## src/rtl/truth_table_scanner_pkg.sv

```systemverilog
// Shared definitions for the truth-table scanner: state encoding and vector sizing.
package truth_table_scanner_pkg;
  localparam int VEC_W = 4;
  localparam int N_VEC = 16;

  typedef enum logic [1:0] {
    ST_IDLE  = 2'd0,
    ST_RUN   = 2'd1,
    ST_CHECK = 2'd2
  } state_t;
endpackage

```

## src/rtl/truth_table_scanner_compare.sv

```systemverilog
// Combinational comparison of a captured truth table against the golden table.
module tt_compare
  import truth_table_scanner_pkg::*;
(
  input  logic [N_VEC-1:0] result,
  input  logic [N_VEC-1:0] expected,
  output logic             match,
  output logic [4:0]       popcount,
  output logic [3:0]       first_fail
);
  logic [N_VEC-1:0] diff;

  assign diff  = result ^ expected;
  assign match = (diff == '0);

  always_comb begin
    popcount   = 5'd0;
    first_fail = 4'd0;
    for (int i = 0; i < N_VEC; i++) begin
      popcount = popcount + 5'(diff[i]);
    end
    // Walk downwards so the lowest differing index is the last one written.
    for (int i = N_VEC - 1; i >= 0; i--) begin
      if (diff[i]) first_fail = 4'(i);
    end
  end
endmodule

```

## src/rtl/truth_table_scanner.sv

```systemverilog
// Walks x,y,z,w through all 16 vectors, captures s after a settle window and grades the table.
module truth_table_scanner
  import truth_table_scanner_pkg::*;
#(
  parameter int               SETTLE   = 2,
  parameter logic [N_VEC-1:0] EXPECTED = 16'h5516
) (
  input  logic             clk,
  input  logic             rst_n,
  input  logic             start,
  input  logic             abort,
  input  logic             s,
  output logic             x,
  output logic             y,
  output logic             z,
  output logic             w,
  output logic             busy,
  output logic             done,
  output logic             pass,
  output logic [N_VEC-1:0] result,
  output logic [4:0]       mismatches,
  output logic [3:0]       first_fail
);
  localparam logic [3:0] SETTLE_C = 4'(SETTLE);

  state_t           state, state_nx;
  logic [VEC_W-1:0] vec;
  logic [3:0]       cnt;
  logic             start_acc;
  logic             sample;
  logic             cmp_match;
  logic [4:0]       cmp_pop;
  logic [3:0]       cmp_ff;

  assign start_acc = (state == ST_IDLE) && start;
  assign sample    = (state == ST_RUN) && !abort && (cnt == 4'd0);

  always_ff @(posedge clk or negedge rst_n) begin
    if (!rst_n) state <= ST_IDLE;
    else        state <= state_nx;
  end

  always_comb begin
    state_nx = state;
    case (state)
      ST_IDLE:  if (start) state_nx = ST_RUN;
      ST_RUN: begin
        if (abort)                                      state_nx = ST_IDLE;
        else if (cnt == 4'd0 && vec == 4'(N_VEC - 1))   state_nx = ST_CHECK;
      end
      ST_CHECK: state_nx = ST_IDLE;
      default:  state_nx = ST_IDLE;
    endcase
  end

  // Settle counter reloads on every sample, so each vector is held SETTLE+1 cycles.
  always_ff @(posedge clk or negedge rst_n) begin
    if (!rst_n) begin
      vec        <= '0;
      cnt        <= 4'd0;
      busy       <= 1'b0;
      done       <= 1'b0;
      pass       <= 1'b0;
      result     <= '0;
      mismatches <= 5'd0;
      first_fail <= 4'd0;
    end else begin
      done <= 1'b0;
      if (start_acc) begin
        vec        <= '0;
        cnt        <= SETTLE_C;
        busy       <= 1'b1;
        result     <= '0;
        pass       <= 1'b0;
        mismatches <= 5'd0;
        first_fail <= 4'd0;
      end else if (state == ST_RUN) begin
        if (abort) begin
          vec  <= '0;
          cnt  <= 4'd0;
          busy <= 1'b0;
        end else if (sample) begin
          result[vec] <= s;
          vec         <= vec + 4'd1;
          cnt         <= SETTLE_C;
        end else begin
          cnt <= cnt - 4'd1;
        end
      end else if (state == ST_CHECK) begin
        pass       <= cmp_match;
        mismatches <= cmp_pop;
        first_fail <= cmp_ff;
        done       <= 1'b1;
        busy       <= 1'b0;
      end
    end
  end

  assign x = vec[3];
  assign y = vec[2];
  assign z = vec[1];
  assign w = vec[0];

  tt_compare u_compare (
    .result     (result),
    .expected   (EXPECTED),
    .match      (cmp_match),
    .popcount   (cmp_pop),
    .first_fail (cmp_ff)
  );
endmodule

```

## config.mk

```make
export PLATFORM = ihp-sg13g2
export DESIGN_NAME = truth_table_scanner
export DESIGN_NICKNAME = d
export VERILOG_FILES = /design/src/rtl/truth_table_scanner_pkg.sv /design/src/rtl/truth_table_scanner_compare.sv /design/src/rtl/truth_table_scanner.sv
export SDC_FILE = /design/constraint.sdc
export NUM_CORES = 1
export LEC_CHECK = 0
export ABC_CLOCK_PERIOD_IN_PS = 5100
export BUFFER_PORTS_ARGS = -buffer_cell sg13g2_buf_4
export CAP_MARGIN = 40
export CORE_MARGIN = 22
export CORE_UTILIZATION = 30
export DETAILED_ROUTE_END_ITERATION = 8
export GPL_ROUTABILITY_DRIVEN = 0
export REMOVE_ABC_BUFFERS = 1
export SLEW_MARGIN = 20
export SYNTH_ARGS = -nofsm -noshare
export SYNTH_HDL_FRONTEND = slang
export SYNTH_SLANG_ARGS = --single-unit
```

## constraint.sdc

```tcl
create_clock -name clk -period 5.1 [get_ports clk]
set_input_delay 0.765 -clock clk [delete_from_list [all_inputs] [get_ports clk]]
set_output_delay 0.765 -clock clk [all_outputs]
set_load 0.005 [all_outputs]
```

==> flow_metrics.py <==
metrics = {
    "run_status": {
        "status": "finished clean",
    },
    "timing": {
        "finalCriticalPeriod_ns": 2.44,
        "final-hold-violation-count": 0,
        "slew_headroom_pct": 84.7,
        "setup_tns_ns": 0,
        "timing.final.ws_setup_ns": 2.66,
        "drv_fanout": 0,
        "slew_violations": 0,
        "post-route-period-util_pct": 47.9,
        "worstMarginPinSlew_ns": 0.383,
        "worst_clock_skew_ns": 0.00985,
        "setup_viol": 0,
        "rsz0062_at_grt": "false",
        "max_freq_ghz": 0.409,
    },
    "clock_tree": {
        "ctsHoldBuffers": 0,
        "cts_sinks": 38,
        "post_cts_resize_count": 0,
        "cts-htree-levels": 3,
        "worstSkewPairLatency_ns": 0.23,
        "cts_buffers": 9,
        "cts_root_buf": "buf_4",
        "post-cts-setup-buffers": 0,
        "cts.reportedPaths.clkPinSlew_ns": 0.04,
        "cts_tree": "done",
        "clk_path_buf_depth": 2,
    },
    "floorplanning": {
        "nWellTaps": 0,
        "die_y_um": 170,
        "die_area_sq_um": 28900,
        "start_util_pct": 30.4,
        "std_cell_rows": 33,
        "core_sq_um": 15700,
        "io_pins": 37,
        "die_w_um": 170,
    },
    "worst_setup_path": {
        "worstSetupPathType": "reg -> reg",
        "r2r_end": "mismatches[3]",
        "r2r_start": "result[3]",
        "cp-end-kind": "flip-flop",
        "crit_arrival_ns": 2.54,
        "critPathMostFrequentCell": "xnor2_1",
        "max_stage_delay_ns": 0.31,
        "crit_path_start": "result[3]",
        "crit_family": "XOR/XNOR gates",
        "crit_chain": "xor2_1 > xnor2_1 > xnor2_1 > nor4_1 > a21o_1 > nor4_2 > xnor2_1 > a221oi_1 > nor4_1 > mux2_1 > nor4_2",
        "cp.depth": 11,
        "worstPathMaxFanout": 8,
        "cp-endpoint": "mismatches[3]",
        "cp_num_buf_inv": 0,
        "cp-start-kind": "flip-flop",
        "slowest_stage": "xnor2_1",
        "ff2ff_path_depth": 11,
        "worst-r2r-setup-slack_ns": 2.66,
        "critical_path_required_ns": 5.19,
    },
    "global_route": {
        "grt_usage_pct": 4.63,
        "antenna_found_initial": 0,
        "grt_pass1_vias": 2451,
        "grt_overflow_total": 0,
        "grt_start_max_net_pins": 9,
        "grt_pass1_wl_um": 15300,
    },
    "logic_synthesis": {
        "synth_cell_types": 30,
        "synth_ff_type": "dfrbpq_1",
        "ys.warnings.count": 1,
        "syn_area_per_cell_sq_um": 14.2,
        "ys_ff_latch": 38,
        "seq_area_frac_synth_pct": 39.0,
        "synthesis.area_sq_um": 4770,
        "syn_inst": 336,
    },
    "layout": {
        "mostFrequentLayoutCell": "buf_4",
        "nets": 400,
        "area_growth_syn_to_layout_pct": 14.4,
        "drive_above_1_share_pct": 12.9,
        "antenna_cells": 0,
        "final_cell_mix": "45 x buf_4, 43 x nand2_1, 38 x dfrbpq_1, 35 x nor2_1, 34 x o21ai_1",
    },
    "detailed_routing": {
        "drt_iter0_markers": 111,
        "routed_wl_um": 9600,
        "post_drt_wl_per_cell_um": 24.3,
        "drc": 0,
        "viasPerCell": 6.09,
        "wl_metal2_um": 5410,
        "wl_metal3_um": 4010,
        "antenna_left": 0,
        "dr_total_vias": 2407,
        "first_pass_iters": 4,
        "wl_metal4_um": 181,
    },
    "placed_design": {
        "pre_cts_ws_ns": 2.67,
        "dp_hpwl_um": 7830,
        "port-buffer-count": 36,
    },
    "min_path": {
        "hp-class": "reg -> reg",
    },
    "power_and_ir_drop": {
        "leakage_nw": 661,
        "power_density_nw_per_um2": 126,
        "irDropWorstVdd_mv": 1.43,
    },
    "flow_run": {
        "max_cap_viol_count": 0,
    },
}
==> report_power, final <==
group | switching, W | internal (W)
Clock | 0.0000697 | 0.0000658
Combinational | 0.0000661 | 0.0000490
Sequential | 0.0000113 | 0.000425
==> worst register-to-register path: cells and delay by family (launching register included) <==
kind	cells	stage delay, ns
AO/OA/AOI/OAI	2	0.31
XOR/XNOR	4	0.86
flip-flops	1	0.26
multiplexers	1	0.23
AND/OR/NAND/NOR	4	0.66
==> logic make-up after synthesis <==
group           count (synthesis)  share of synthesized area [%]
compound gates                 77                           15.8
xor+xnor                       21                           6.39
simple gates                  166                           30.6
mux                             9                           3.46
flops                          38                           39.0
buf+inv                        25                           4.72
==> layout make-up <==
class	count	area (sq um)
repair buffers	61	704
inverters	12	65.3
multi-input cells	273	2680
clock buffers	9	131
fillers	1045	10200
flip-flops and latches	38	1860
clock inverters	2	10.9
==> synth_stat cells (2+ instances only) <==
cell type	instances	area [sq um]
nand2_1	43	312
dfrbpq_1	38	1860
nor2_1	35	254
o21ai_1	34	308
a21oi_1	25	227
and2_1	21	191
xnor2_1	19	276
nand2b_1	13	118
nor3_1	13	118
inv_1	12	65.3
nor2b_1	10	90.7
buf_1	9	65.3
a22oi_1	8	86.8
mux2_1	8	145
nand3_1	8	72.6
a21o_1	7	88.9
nor4_1	5	54.4
buf_8	4	94.3
nand4_1	4	43.5
a221oi_1	3	43.5
nor4_2	3	65.3
and3_1	2	25.4
and4_1	2	29.0
or2_1	2	18.1
or4_1	2	29.0
xor2_1	2	29.0
==> through the flow <==
step	power (W)	utilization, %	instance area (sq um)	instances	hold slack (ns)
2_1_floorplan	0.000516	-	4610	323	0.256
3_3_place_gp	0.000554	33.9	5310	384	0.269
3_5_place_dp	0.000556	33.9	5310	384	0.272
4_1_cts	0.000691	34.8	5460	395	0.286
5_1_grt	0.000716	34.8	5460	395	0.297
6_report	0.000687	34.8	5460	395	0.281
==> worst min path at each step <==
| stage | from | to | cells past startpoint |
|---|---|---|---|
| after global routing | cnt[3] | cnt[3] | 1 |
| after detailed placement | cnt[3] | cnt[3] | 1 |
| after floorplan | cnt[3] | cnt[3] | 1 |
| final | cnt[3] | cnt[3] | 1 |
| after global placement | cnt[3] | cnt[3] | 1 |
| after CTS | cnt[3] | cnt[3] | 1 |
==> flip-flops by register name (all words and copies together) (netlist names) <==
register	flops
cnt	4
first_fail	4
done	1
busy	1
vec	4
pass	1
result	16
mismatches	5
state	2
==> layer usage <==
| metal | vias to the layer above | global-route usage [%] | part of all wire (%) |
|---|---|---|---|
| Metal1 | 1307 | - | - |
| Metal2 | 1069 | 11.9 | 56 |
| Metal5 | - | 0 | 0 |
| Metal3 | 31 | 7.16 | 42 |
| Metal4 | 0 | 0 | 1.9 |
No activity file was read; power rests on OpenSTA's default activity.
